**config.mk**
```make
export PLATFORM = asap7
export DESIGN_NAME = cla_seq_arb_flat
export DESIGN_NICKNAME = d
export VERILOG_FILES = /design/src/rtl/cla_seq_arb_pkg.sv /design/src/rtl/cla_seq_arb_if.sv /design/src/rtl/cla_seq_arb_rr_arb2.sv /design/src/rtl/cla_seq_arb.sv /design/src/flat_wrapper.sv
export SDC_FILE = /design/constraint.sdc
export NUM_CORES = 1
export LEC_CHECK = 0
export ABC_AREA = 0
export BUFFER_PORTS_ARGS = -buffer_cell BUFx2_ASAP7_75t_R
export CAP_MARGIN = 20
export CORE_MARGIN = 1.2
export CORE_UTILIZATION = 40
export CORNER = BC
export DETAILED_ROUTE_END_ITERATION = 10
export PLACE_DENSITY_LB_ADDON = 0.1
export SLEW_MARGIN = 30
export SYNTH_ARGS = -nofsm -noshare
export SYNTH_HDL_FRONTEND = slang
export SYNTH_SLANG_ARGS = --single-unit
```
**constraint.sdc**
```tcl
# times in ps, capacitances in fF
create_clock -name wb_clk_i -period 280 [get_ports wb_clk_i]
set_input_delay 28 -clock wb_clk_i [delete_from_list [all_inputs] [get_ports wb_clk_i]]
set_output_delay 28 -clock wb_clk_i [all_outputs]
set_load 0.5 [all_outputs]
```
**src/rtl/cla_seq_arb_pkg.sv**
```systemverilog
// Shared types and helpers for the nibble-serial CLA scheduler (cla_seq_arb).
package cla_seq_pkg;

  localparam int unsigned NIBBLE_W = 4;

  typedef enum logic [1:0] {
    StIdle,
    StAdd,
    StDone
  } state_e;

  // Number of CLA passes needed for a full-width operand.
  function automatic int unsigned nib_count(input int unsigned width);
    return width / NIBBLE_W;
  endfunction

endpackage

```
**src/rtl/cla_seq_arb_if.sv**
```systemverilog
// Request/response channel bundle for cla_seq_arb.
// req_sub is present only when CLA_SEQ_SUB_EN is defined.
interface cla_seq_arb_if #(
  parameter int unsigned WIDTH = 16
);

  logic [1:0]         req_valid;
  logic [1:0]         req_ready;
  logic [2*WIDTH-1:0] req_a;
  logic [2*WIDTH-1:0] req_b;
  logic [1:0]         req_cin;
`ifdef CLA_SEQ_SUB_EN
  logic [1:0]         req_sub;
`endif
  logic               rsp_valid;
  logic               rsp_ready;
  logic               rsp_id;
  logic [WIDTH-1:0]   rsp_sum;
  logic               rsp_cout;

`ifdef CLA_SEQ_SUB_EN
  modport master (
    output req_valid, req_a, req_b, req_cin, req_sub, rsp_ready,
    input  req_ready, rsp_valid, rsp_id, rsp_sum, rsp_cout
  );

  modport slave (
    input  req_valid, req_a, req_b, req_cin, req_sub, rsp_ready,
    output req_ready, rsp_valid, rsp_id, rsp_sum, rsp_cout
  );
`else
  modport master (
    output req_valid, req_a, req_b, req_cin, rsp_ready,
    input  req_ready, rsp_valid, rsp_id, rsp_sum, rsp_cout
  );

  modport slave (
    input  req_valid, req_a, req_b, req_cin, rsp_ready,
    output req_ready, rsp_valid, rsp_id, rsp_sum, rsp_cout
  );
`endif

endinterface

```
**src/rtl/cla_seq_arb_rr_arb2.sv**
```systemverilog
// Two-input round-robin grant logic; the priority pointer itself lives in the caller.
// advance opens the arbitration window; with it low no grant is issued.
module rr_arb2 (
  input  logic [1:0] req,
  input  logic       pointer,
  input  logic       advance,
  output logic [1:0] gnt,
  output logic       gnt_id
);

  always_comb begin
    gnt    = 2'b00;
    gnt_id = pointer;
    if (!req[pointer]) begin
      gnt_id = ~pointer;
    end
    if (advance) begin
      gnt[gnt_id] = req[gnt_id];
    end
  end

endmodule

```
**src/rtl/cla_seq_arb.sv**
```systemverilog
// Two-requester scheduler driving one shared 4-bit CLA over WIDTH/4 cycles.
// Define CLA_SEQ_SUB_EN to add per-requester subtract (req_sub).
module cla_seq_arb
  import cla_seq_pkg::*;
#(
  parameter int unsigned WIDTH = 16
) (
  input  logic                wb_clk_i,
  input  logic                wb_rst_n,
  cla_seq_arb_if.slave        bus,
  output logic [NIBBLE_W-1:0] cla_a,
  output logic [NIBBLE_W-1:0] cla_b,
  output logic                cla_cin,
  input  logic [NIBBLE_W-1:0] cla_s,
  input  logic                cla_cout,
  output logic                busy
);

  localparam int unsigned Nib = nib_count(WIDTH);
  localparam int unsigned KW  = (Nib > 1) ? $clog2(Nib) : 1;
  localparam logic [KW-1:0] KLast = KW'(Nib - 1);

  state_e           state_q, state_d;
  logic [KW-1:0]    k_q, k_d;
  logic [WIDTH-1:0] a_q, a_d;
  logic [WIDTH-1:0] b_q, b_d;
  logic [WIDTH-1:0] sum_q, sum_d;
  logic             cin_q, cin_d;
  logic             carry_q, carry_d;
  logic             id_q, id_d;
  logic             ptr_q, ptr_d;
  logic             op_sub;
  logic [1:0]       gnt;
  logic             gnt_id;
  logic [NIBBLE_W-1:0] b_nib;

`ifdef CLA_SEQ_SUB_EN
  logic sub_q, sub_d;
  assign op_sub = sub_q;
`else
  assign op_sub = 1'b0;
`endif

  rr_arb2 u_rr_arb2 (
    .req     (bus.req_valid),
    .pointer (ptr_q),
    .advance (state_q == StIdle),
    .gnt     (gnt),
    .gnt_id  (gnt_id)
  );

  // Subtraction is A + ~B + 1; the +1 is folded into the latched first carry-in.
  assign b_nib = op_sub ? ~b_q[NIBBLE_W*k_q +: NIBBLE_W] : b_q[NIBBLE_W*k_q +: NIBBLE_W];

  always_comb begin
    state_d = state_q;
    k_d     = k_q;
    a_d     = a_q;
    b_d     = b_q;
    sum_d   = sum_q;
    cin_d   = cin_q;
    carry_d = carry_q;
    id_d    = id_q;
    ptr_d   = ptr_q;
`ifdef CLA_SEQ_SUB_EN
    sub_d   = sub_q;
`endif
    cla_a   = '0;
    cla_b   = '0;
    cla_cin = 1'b0;

    unique case (state_q)
      StIdle: begin
        if (|gnt) begin
          state_d = StAdd;
          k_d     = '0;
          a_d     = bus.req_a[gnt_id*WIDTH +: WIDTH];
          b_d     = bus.req_b[gnt_id*WIDTH +: WIDTH];
          cin_d   = bus.req_cin[gnt_id];
          id_d    = gnt_id;
          ptr_d   = ~gnt_id;
`ifdef CLA_SEQ_SUB_EN
          sub_d   = bus.req_sub[gnt_id];
          if (bus.req_sub[gnt_id]) begin
            cin_d = 1'b1;
          end
`endif
        end
      end

      StAdd: begin
        cla_a   = a_q[NIBBLE_W*k_q +: NIBBLE_W];
        cla_b   = b_nib;
        cla_cin = (k_q == '0) ? cin_q : carry_q;
        sum_d[NIBBLE_W*k_q +: NIBBLE_W] = cla_s;
        carry_d = cla_cout;
        k_d     = k_q + 1'b1;
        if (k_q == KLast) begin
          state_d = StDone;
          k_d     = '0;
        end
      end

      StDone: begin
        if (bus.rsp_ready) begin
          state_d = StIdle;
        end
      end

      default: state_d = StIdle;
    endcase
  end

  always_ff @(posedge wb_clk_i) begin
    if (!wb_rst_n) begin
      state_q <= StIdle;
      k_q     <= '0;
      a_q     <= '0;
      b_q     <= '0;
      sum_q   <= '0;
      cin_q   <= 1'b0;
      carry_q <= 1'b0;
      id_q    <= 1'b0;
      ptr_q   <= 1'b0;
`ifdef CLA_SEQ_SUB_EN
      sub_q   <= 1'b0;
`endif
    end else begin
      state_q <= state_d;
      k_q     <= k_d;
      a_q     <= a_d;
      b_q     <= b_d;
      sum_q   <= sum_d;
      cin_q   <= cin_d;
      carry_q <= carry_d;
      id_q    <= id_d;
      ptr_q   <= ptr_d;
`ifdef CLA_SEQ_SUB_EN
      sub_q   <= sub_d;
`endif
    end
  end

  assign bus.req_ready = gnt;
  assign bus.rsp_valid = (state_q == StDone);
  assign bus.rsp_id    = id_q;
  assign bus.rsp_sum   = sum_q;
  assign bus.rsp_cout  = carry_q;
  assign busy          = (state_q != StIdle);

endmodule
```
**src/flat_wrapper.sv**
```systemverilog
// flat-port wrapper written by rule: the top's interface ports become plain ports
module cla_seq_arb_flat import cla_seq_pkg::*;
#(
  parameter int unsigned WIDTH = 16
)
  (wb_clk_i, wb_rst_n, cla_a, cla_b, cla_cin, cla_s, cla_cout, busy, bus_req_valid, bus_req_a, bus_req_b, bus_req_cin, bus_rsp_ready, bus_req_ready, bus_rsp_valid, bus_rsp_id, bus_rsp_sum, bus_rsp_cout);
  cla_seq_arb_if #(.WIDTH(WIDTH)) bus_i ();
  input  logic wb_clk_i;
  input  logic wb_rst_n;
  output logic [NIBBLE_W-1:0] cla_a;
  output logic [NIBBLE_W-1:0] cla_b;
  output logic cla_cin;
  input  logic [NIBBLE_W-1:0] cla_s;
  input  logic cla_cout;
  output logic busy;
  input wire logic [$bits(bus_i.req_valid)-1:0] bus_req_valid;
  input wire logic [$bits(bus_i.req_a)-1:0] bus_req_a;
  input wire logic [$bits(bus_i.req_b)-1:0] bus_req_b;
  input wire logic [$bits(bus_i.req_cin)-1:0] bus_req_cin;
  input wire logic [$bits(bus_i.rsp_ready)-1:0] bus_rsp_ready;
  output wire logic [$bits(bus_i.req_ready)-1:0] bus_req_ready;
  output wire logic [$bits(bus_i.rsp_valid)-1:0] bus_rsp_valid;
  output wire logic [$bits(bus_i.rsp_id)-1:0] bus_rsp_id;
  output wire logic [$bits(bus_i.rsp_sum)-1:0] bus_rsp_sum;
  output wire logic [$bits(bus_i.rsp_cout)-1:0] bus_rsp_cout;
  assign bus_i.req_valid = bus_req_valid;
  assign bus_i.req_a = bus_req_a;
  assign bus_i.req_b = bus_req_b;
  assign bus_i.req_cin = bus_req_cin;
  assign bus_i.rsp_ready = bus_rsp_ready;
  assign bus_req_ready = bus_i.req_ready;
  assign bus_rsp_valid = bus_i.rsp_valid;
  assign bus_rsp_id = bus_i.rsp_id;
  assign bus_rsp_sum = bus_i.rsp_sum;
  assign bus_rsp_cout = bus_i.rsp_cout;
  cla_seq_arb #(.WIDTH(WIDTH)) u_core (.wb_clk_i(wb_clk_i), .wb_rst_n(wb_rst_n), .bus(bus_i), .cla_a(cla_a), .cla_b(cla_b), .cla_cin(cla_cin), .cla_s(cla_s), .cla_cout(cla_cout), .busy(busy));
endmodule
```
==> results_dict.tcl, run 1 <==
set metrics [dict create \
    grt_pass1_wl_um 1490 \
    p_comb_frac 0.261 \
    synth-warning-count 1 \
    postCtsSetupRepairBufs 0 \
    start_util 0.414 \
    grt_setup_unrepaired "no" \
    status "finished clean" \
    grtUsageTotal 0.0705 \
    root_buffer "BUFx2" \
    cts_tree "built" \
    first_iter_violations 75 \
    grt_pass1_vias 3061 \
    cts.path.max_buffers 2 \
    overflow 0 \
    cts_resized 0 \
    p_sw_mw 0.204 \
    synthToLayoutAreaGrowth_pct 22.1 \
    ios 107 \
    setup_viol 0 \
    holdWs_ps 7.57 \
    cts.clk_slew.worst_paths_ps 43 \
    p_int_mw 0.525 \
    avgSynthCellArea_um2 0.137 \
    crit_arrival_ps 219 \
    seq_area_frac_synth 0.387 \
    h-tree-depth 2 \
    cts_sinks 56 \
    ys_seq_elements 56 \
    drv_slew 0 \
    insertedDiodeCount 0 \
    skew_ps 5.38 \
    p_leak_nw 32.7 \
    period_share 0.883 \
    die_x_um 12.7 \
    grt_max_degree 40 \
    power.density_nw_per_um2 14100 \
    layout_commonest_cell "BUFx2" \
    nets 479 \
    end_kind "primary output" \
    wl_per_cell_um 1.97 \
    async_flop_share 0 \
    dp_hpwl_um 673 \
    dr_total_vias 3112 \
    gp_congestion 0.516 \
    hp-class "in2reg" \
    max_clock_freq_mhz 4040 \
    synth_top_flop_cell "DFFHQNx1" \
    drc 0 \
    syn-cell-area_um2 42.2 \
    holdPathStages 3 \
    numPortBuffers 106 \
    clk_latency_ps 46 \
    period_minus_slack_ps 247 \
    syn_inst 309 \
    rows 37 \
    drtPass1Iterations 4 \
    ys_types 22 \
    synth_fp_nets 385 \
    routed_wl_um 942 \
    power_mw 0.729 \
    switching_share 0.280 \
    ff2ff_path_depth 4 \
    pwr-share-clk 0.265 \
    worst_setup_path_start_kind "flop" \
    m2Wirelength_um 395 \
    wl_m4_um 97 \
    viasPerCell 6.51 \
    setup_tns_ps 0 \
    drv_cap 0 \
    hold_violations 0 \
    vdd_drop_max_mv 3.94 \
    seqPwrFrac 0.474 \
    antenna_left 0 \
    maxSlewHeadroom 0.607 \
    die_area_um2 161 \
    cts_made_buffers 5 \
    cp_data_required_time_ps 252 \
    core_um2 102 \
    layout_common_cells "BUFx2 (116), INVx1 (57), DFFHQNx1 (56)" \
    layout-drive-gt1-share 0.601 \
    tightest_slew_ps 126 \
    worstSetupPathType "reg2out" \
    crit_fanout 35 \
    dr_wl_m3_um 385 \
    chipHeight_um 12.7 \
]
==> cells by family (layout without fill, tap and decap cells) <==
group / count (synthesis) / in the layout / synth area share
buf+inv: 86 / 181 / 0.123
flops: 56 / 56 / 0.387
simple gates: 83 / 83 / 0.213
compound gates: 84 / 84 / 0.277
==> worst paths after layout <==
kind,startpoint,endpoint,slack (ps)
setup / recovery,u_core.state_q[0]$_SDFFE_PN0P_,bus_req_ready[0],33
hold / removal,bus_req_b[29],u_core.b_q[13]$_SDFFE_PN0P_,8
setup reg to reg,u_core.state_q[0]$_SDFFE_PN0P_,u_core.a_q[8]$_SDFFE_PN0P_,71
hold reg to reg,u_core.state_q[1]$_SDFFE_PN0P_,u_core.state_q[1]$_SDFFE_PN0P_,55
==> synth_stat cells, types with 3 or more instances <==
library cell / instances / area (um^2)
AND2x2: 8 / 0.700
AND2x4: 29 / 4.23
AO222x2: 33 / 5.77
BUFx2: 18 / 1.31
BUFx3: 5 / 0.437
BUFx6f: 4 / 0.583
DFFHQNx1: 56 / 16.3
INVx1: 57 / 2.49
NAND2x1: 35 / 3.06
NOR2x1: 3 / 0.262
OA211x2: 36 / 4.20
OA21x2: 11 / 1.12
OR3x1: 3 / 0.262
OR4x1: 3 / 0.306
==> metal layers <==
layer | part of all wire | up-vias | GRT usage
M7 | 0 | - | 0
M5 | 0.067 | 0 | 0.0322
M6 | 0 | 0 | 0
M3 | 0.41 | 191 | 0.124
M1 | - | 1260 | -
M4 | 0.10 | 55 | 0.0286
M2 | 0.42 | 1606 | 0.164
==> stage by stage <==
| step | area, um^2 | worst slack, ps | instances | utilization |
|---|---|---|---|---|
| 3_3_place_gp | 49.9 | 76.8 | 465 | 0.490 |
| 6_report | 51.5 | 32.7 | 478 | 0.506 |
| 2_1_floorplan | 42.2 | 102 | 309 | - |
| 3_5_place_dp | 49.9 | 74.4 | 465 | 0.490 |
| 4_1_cts | 51.3 | 27.1 | 475 | 0.503 |
| 5_1_grt | 51.5 | 22.0 | 478 | 0.506 |
==> worst max-delay path, cell delays in order (launching register included) <==
cell	delay, ps
DFFHQNx1	62
AND2x4	24
OA211x2	55
BUFx2	28
==> state kept, by name, indices dropped and copies added, names as in the netlist <==
register and flops:
u_core.ptr_q 1, u_core.bus.rsp_cout 1, u_core.b_q 16, u_core.state_q 2, u_core.cin_q 1, u_core.bus.rsp_id 1
u_core.k_q 2, u_core.a_q 16, u_core.bus.rsp_sum 16
==> cell type report <==
type / count / area, um^2
fillers: 549 / 50.4
multi-input cells: 167 / 20.7
flip-flops and latches: 56 / 16.3
repair buffers: 115 / 8.50
inverters: 58 / 2.58
well taps: 74 / 2.16
clock buffers: 6 / 0.802
clock inverters: 2 / 0.452
==> power groups by stage <==
stage	Combinational, mW	Clock, mW	Sequential (mW)
2_1_floorplan	0.155	0	0.355
3_3_place_gp	0.189	0	0.357
3_5_place_dp	0.190	0	0.356
4_1_cts	0.192	0.197	0.346
5_1_grt	0.200	0.204	0.347
6_report	0.191	0.193	0.346
==> repair_timing <==
item                                    in CTS  in global routing
hold endpoints to repair                     2                 11
endpoints found under the setup margin       0                  0
hold buffers                                 2                  3
Power figures use the tool's default switching activity.
==> inputs of run 2 (changes only) <==
--- a/config.mk
+++ b/config.mk
@@ -13,6 +13,7 @@
 export CORNER = BC
 export DETAILED_ROUTE_END_ITERATION = 10
 export PLACE_DENSITY_LB_ADDON = 0.1
+export REMOVE_ABC_BUFFERS = 1
 export SLEW_MARGIN = 30
 export SYNTH_ARGS = -nofsm -noshare
 export SYNTH_HDL_FRONTEND = slang
==> run 2 against run 1 <==
  * Combinational power barely moved
  * Via count rose by 1.5%
  * Largest cell class unchanged
  * Sequential power barely moved
  * Largest power group unchanged
  * Flip-flop and latch count did not move
  * Die area did not move
  * Sequential share of layout area rose by 0.42 points
  * Register-to-register slack got worse by 2 ps
  * Clock power fell by 25%
  * Critical path type unchanged
  * Critical endpoint unchanged
==> results_dict.tcl, run 2 (synthesis gave the netlist of run 1 again) <==
set metrics [dict create \
    hp-class "in2reg" \
    setup_viol 0 \
    cts_made_buffers 5 \
    drtPass1Iterations 4 \
    final_area_um2 50.9 \
    layout-drive-gt1-share 0.600 \
    start_util 0.414 \
    crit_arrival_ps 226 \
    cts_tree "built" \
    ff2ff_path_depth 5 \
    antenna_left 0 \
    crit_start "u_core.state_q[0]$_SDFFE_PN0P_" \
    dp_cells 468 \
    hold_violations 0 \
    stdcell_count 476 \
    gp_congestion 0.539 \
    cts.clk_slew.worst_paths_ps 34 \
    die_x_um 12.7 \
    chipHeight_um 12.7 \
    cts.path.max_buffers 2 \
    layout_common_cells "BUFx2 (113), INVx1 (57), DFFHQNx1 (56)" \
    dr_total_vias 3160 \
    seq_area_um2 16.3 \
    worst_setup_path_start_kind "flop" \
    tightest_slew_ps 106 \
    p_leak_nw 32.2 \
    worstReg2RegStart "u_core.state_q[0]$_SDFFE_PN0P_" \
    grt_pass1_vias 3076 \
    setup_tns_ps 0 \
    ios 107 \
    final_util 0.499 \
    setup_slack_ps 26.3 \
    maxSlewHeadroom 0.670 \
    end_kind "primary output" \
    viasPerCell 6.64 \
    worstSetupPathType "reg2out" \
    period_minus_slack_ps 254 \
    nets 478 \
    postCtsSetupRepairBufs 0 \
    h-tree-depth 2 \
    place_area_um2 50.1 \
    power.density_nw_per_um2 13400 \
    insertedDiodeCount 0 \
    power_mw 0.679 \
    holdWs_ps 6.17 \
    layout_commonest_cell "BUFx2" \
    cts_sinks 56 \
    r2r_end "u_core.a_q[10]$_SDFFE_PN0P_" \
    first_iter_violations 90 \
    crit_fanout 35 \
    cts_resized 0 \
    place_ws_ps 73.8 \
    drc 0 \
    numPortBuffers 106 \
    status "finished clean" \
    fillCellCount 533 \
    rows 37 \
    skew_ps 3.74 \
    die_area_um2 161 \
    drv_slew 0 \
    grt_setup_unrepaired "no" \
    cp_data_required_time_ps 252 \
    worstHoldStart "cla_s[3]" \
    wl_per_cell_um 1.92 \
    max_clock_freq_mhz 3940 \
    period_share 0.906 \
    grt_pass1_wl_um 1430 \
    holdPathStages 2 \
    grt_max_degree 36 \
    multi_input_area_um2 20.7 \
    core_um2 102 \
    routed_wl_um 916 \
    dp_hpwl_um 672 \
    overflow 0 \
    holdPathEnd "u_core.bus.rsp_sum[3]$_SDFFE_PN0P_" \
    clk_latency_ps 42 \
    synthToLayoutAreaGrowth_pct 20.5 \
    r2r_slack_ps 68 \
    root_buffer "BUFx2" \
    grtUsageTotal 0.0686 \
    drv_cap 0 \
    vdd_drop_max_mv 3.51 \
]
## run 2: how the worst max path moves through the flow
stage                     slack (ps)                           to
after floorplan                   42  u_core.a_q[10]$_SDFFE_PN0P_
after global placement            76   u_core.a_q[3]$_SDFFE_PN0P_
after detailed placement          74   u_core.a_q[3]$_SDFFE_PN0P_
after CTS                         30             bus_req_ready[0]
after global routing              20             bus_req_ready[0]
final                             26             bus_req_ready[0]
## run 2: cell type report
type	instances	share of cell area
clock buffer	7	0.0132
inverter	58	0.0507
multi-input combinational	167	0.407
sequential	56	0.321
tap	74	0.0424
timing repair buffer	114	0.165
## run 2: what timing repair did
action                                 CTS  global route
setup endpoints to repair                0             0
endpoints found under the hold margin    1             0
hold buffers                             1             0
## run 2: per-layer routing
metal | wire (um) | up-vias | global-route usage
M6 | 0 | 0 | 0
M2 | 369 | 1622 | 0.149
M5 | 70 | 2 | 0.0360
M1 | - | 1257 | -
M3 | 387 | 201 | 0.125
M7 | 0 | - | 0
M4 | 89 | 78 | 0.0296
## run 2: report_power, final
| part | internal, mW | switching [mW] | total, mW | leakage [nW] |
|---|---|---|---|---|
| logic | 0.111 | 0.0785 | 0.189 | 22.6 |
| clock network | 0.0534 | 0.0915 | 0.145 | 0.489 |
| registers | 0.332 | 0.0133 | 0.345 | 9.11 |
| total | 0.496 | 0.183 | 0.679 | 32.2 |
## run 2: worst max-delay path, stage by stage, from the launching register on
cell and delay (ps):
DFFHQNx1 61, AND2x4 24, OA211x2 55, BUFx2 29
==> inputs of run 3 (changes only) <==
--- a/config.mk
+++ b/config.mk
@@ -5,7 +5,7 @@
 export SDC_FILE = /design/constraint.sdc
 export NUM_CORES = 1
 export LEC_CHECK = 0
-export ABC_AREA = 0
+export ABC_AREA = 1
 export BUFFER_PORTS_ARGS = -buffer_cell BUFx2_ASAP7_75t_R
 export CAP_MARGIN = 20
 export CORE_MARGIN = 1.2
==> run 3 against run 2 <==
  * Clock power is 72% higher
  * Setup slack better by 18 ps
  * Synthesized area is 30% higher
  * First-iteration DRC count is 41% lower
  * Clock skew is 0.38 ps lower
  * Critical path type unchanged
  * Largest cell class unchanged
==> results_dict.tcl, run 3 <==
set metrics [dict create \
    final_util 0.490 \
    netlist.area_leader.share 0.297 \
    cts_sinks 56 \
    nets 649 \
    avgSynthCellArea_um2 0.116 \
    clk_latency_ps 45 \
    r2r_slack_ps 85 \
    die_area_um2 200 \
    drv_slew 0 \
    place_ws_ps 84.7 \
    max_clock_freq_mhz 4230 \
    ff2ff_path_depth 6 \
    holdWs_ps 5.85 \
    power_mw 0.843 \
    synth_top_flop_cell "DFFHQNx1" \
    critical_path.endpoint "cla_a[3]" \
    insertedDiodeCount 0 \
    h-tree-depth 2 \
    cts_resized 0 \
    ios 107 \
    p_sw_mw 0.276 \
    power.density_nw_per_um2 13000 \
    start_util 0.416 \
    cts.path.max_buffers 2 \
    status "finished clean" \
    ys_types 22 \
    synth.most_common_cell "AOI21x1" \
    numPortBuffers 106 \
    syn_inst 474 \
    end_kind "primary output" \
    synth-warning-count 1 \
    rows 42 \
    period_minus_slack_ps 236 \
    async_flop_share 0 \
    hold_violations 0 \
    syn-cell-area_um2 55.0 \
    maxSlewHeadroom 0.709 \
    first_iter_violations 53 \
    p_leak_nw 35.9 \
    layout_commonest_cell "AOI21x1" \
    dp_hpwl_um 869 \
    p_int_mw 0.567 \
    antenna_left 0 \
    cts.clk_slew.worst_paths_ps 25 \
    grt_pass1_wl_um 1880 \
    pwr-share-clk 0.296 \
    worstReg2RegStart "u_core.ptr_q$_SDFFE_PN0P_" \
    hp-class "in2reg" \
    vdd_drop_max_mv 4.75 \
    grt_pass1_vias 4049 \
    drc 0 \
    ys_seq_elements 56 \
    cts_tree "built" \
    root_buffer "BUFx4" \
    routed_wl_um 1150 \
    switching_share 0.328 \
    wl_per_cell_um 1.75 \
    synth_area_leaders "DFFHQNx1 (30%), AOI21x1 (27%), INVx1 (9.8%), OAI21x1 (7.0%), NAND2x1 (5.7%)" \
    crit_start "u_core.k_q[0]$_SDFFE_PN0P_" \
    synth_common_cells "AOI21x1 (126), INVx1 (123), DFFHQNx1 (56), NAND2x1 (36), OAI21x1 (33)" \
    cp_data_required_time_ps 252 \
    seq_area_frac_synth 0.297 \
    overflow 0 \
    fillCellCount 807 \
    skew_ps 3.36 \
    crit_arrival_ps 208 \
    r2r_end "u_core.a_q[10]$_SDFFE_PN0P_" \
    grtUsageTotal 0.0728 \
    grt_max_degree 38 \
    chipHeight_um 14.1 \
    crit_fanout 9 \
    layout-drive-gt1-share 0.303 \
    setup_tns_ps 0 \
    worst_setup_path_start_kind "flop" \
    drtPass1Iterations 3 \
    layout_common_cells "AOI21x1 (126), INVx1 (122), BUFx2 (113)" \
    p_comb_frac 0.294 \
    die_x_um 14.1 \
    core_um2 132 \
    seqPwrFrac 0.410 \
    gp_congestion 0.527 \
    yosysTopAreaCell "DFFHQNx1" \
    worstSetupPathType "reg2out" \
    setup_slack_ps 43.9 \
    dr_total_vias 4076 \
    cts_made_buffers 5 \
    viasPerCell 6.19 \
    tightest_slew_ps 93.2 \
    grt_setup_unrepaired "no" \
    period_share 0.843 \
    drv_cap 0 \
    setup_viol 0 \
    synthToLayoutAreaGrowth_pct 17.9 \
]
run 3: how the worst min path moves through the flow:
stage | start | endpoint | slack [ps] | cells after the start
final | bus_req_a[11] | u_core.a_q[11]$_SDFFE_PN0P_ | 6 | 5
after global routing | bus_req_b[3] | u_core.b_q[3]$_SDFFE_PN0P_ | 6 | 5
after CTS | wb_rst_n | u_core.bus.rsp_id$_SDFFE_PN0P_ | 0.5 | 2
after detailed placement | cla_cout | u_core.bus.rsp_cout$_SDFFE_PN0P_ | 46 | 2
after global placement | cla_cout | u_core.bus.rsp_cout$_SDFFE_PN0P_ | 46 | 2
after floorplan | wb_rst_n | u_core.bus.rsp_id$_SDFFE_PN0P_ | 28 | 1
run 3: layout make-up:
type / instances / area [um^2] / share of cell area
multi-input combinational: 261 / 29.7 / 0.458
timing repair buffer: 121 / 9.17 / 0.141
tap: 84 / 2.45 / 0.0378
clock buffer: 7 / 1.39 / 0.0214
inverter: 128 / 5.72 / 0.0881
sequential: 56 / 16.3 / 0.252
clock inverter: 1 / 0.102 / 0.00157
run 3: cell families after synthesis:
| family | Yosys count | share of synthesized area |
|---|---|---|
| AO/OA/AOI/OAI | 198 | 0.422 |
| buffers and inverters | 157 | 0.163 |
| flip-flops | 56 | 0.297 |
| AND/OR/NAND/NOR | 63 | 0.118 |
run 3: what timing repair did:
| item | in CTS | in global routing |
|---|---|---|
| endpoints found under the hold margin | 18 | 1 |
| endpoints found under the setup margin | 0 | 0 |
| setup buffers | 0 | 0 |
| hold buffers | 6 | 1 |
run 3: per-layer routing:
metal  global-route usage  vias to the layer above  wire length (um)
M2                  0.165                     2139               476
M3                  0.139                      204               514
M4                 0.0242                       54                94
M1                      -                     1679                 -
M7                      0                        -                 0
M6                      0                        0                 0
M5                 0.0284                        0                68
run 3: per-stage QoR:
step | std cells | area, um^2
3_3_place_gp | 643 | 62.9
3_5_place_dp | 643 | 62.9
5_1_grt | 658 | 64.9
6_report | 658 | 64.9
4_1_cts | 657 | 64.8
2_1_floorplan | 445 | 51.7
run 3: power by group through the flow:
stage / clock network (mW) / registers (mW) / logic [mW]
after floorplan: 0 / 0.357 / 0.197
after global placement: 0 / 0.357 / 0.246
after detailed placement: 0 / 0.358 / 0.248
after CTS: 0.251 / 0.346 / 0.250
after global routing: 0.259 / 0.347 / 0.262
final: 0.250 / 0.346 / 0.248
run 3: critical path, stage by stage, from the launching register on:
cell	delay (ps)
DFFHQNx1	60
INVx1	20
NOR2x2	26
AOI22x1	24
AOI21x1	11
BUFx2	16
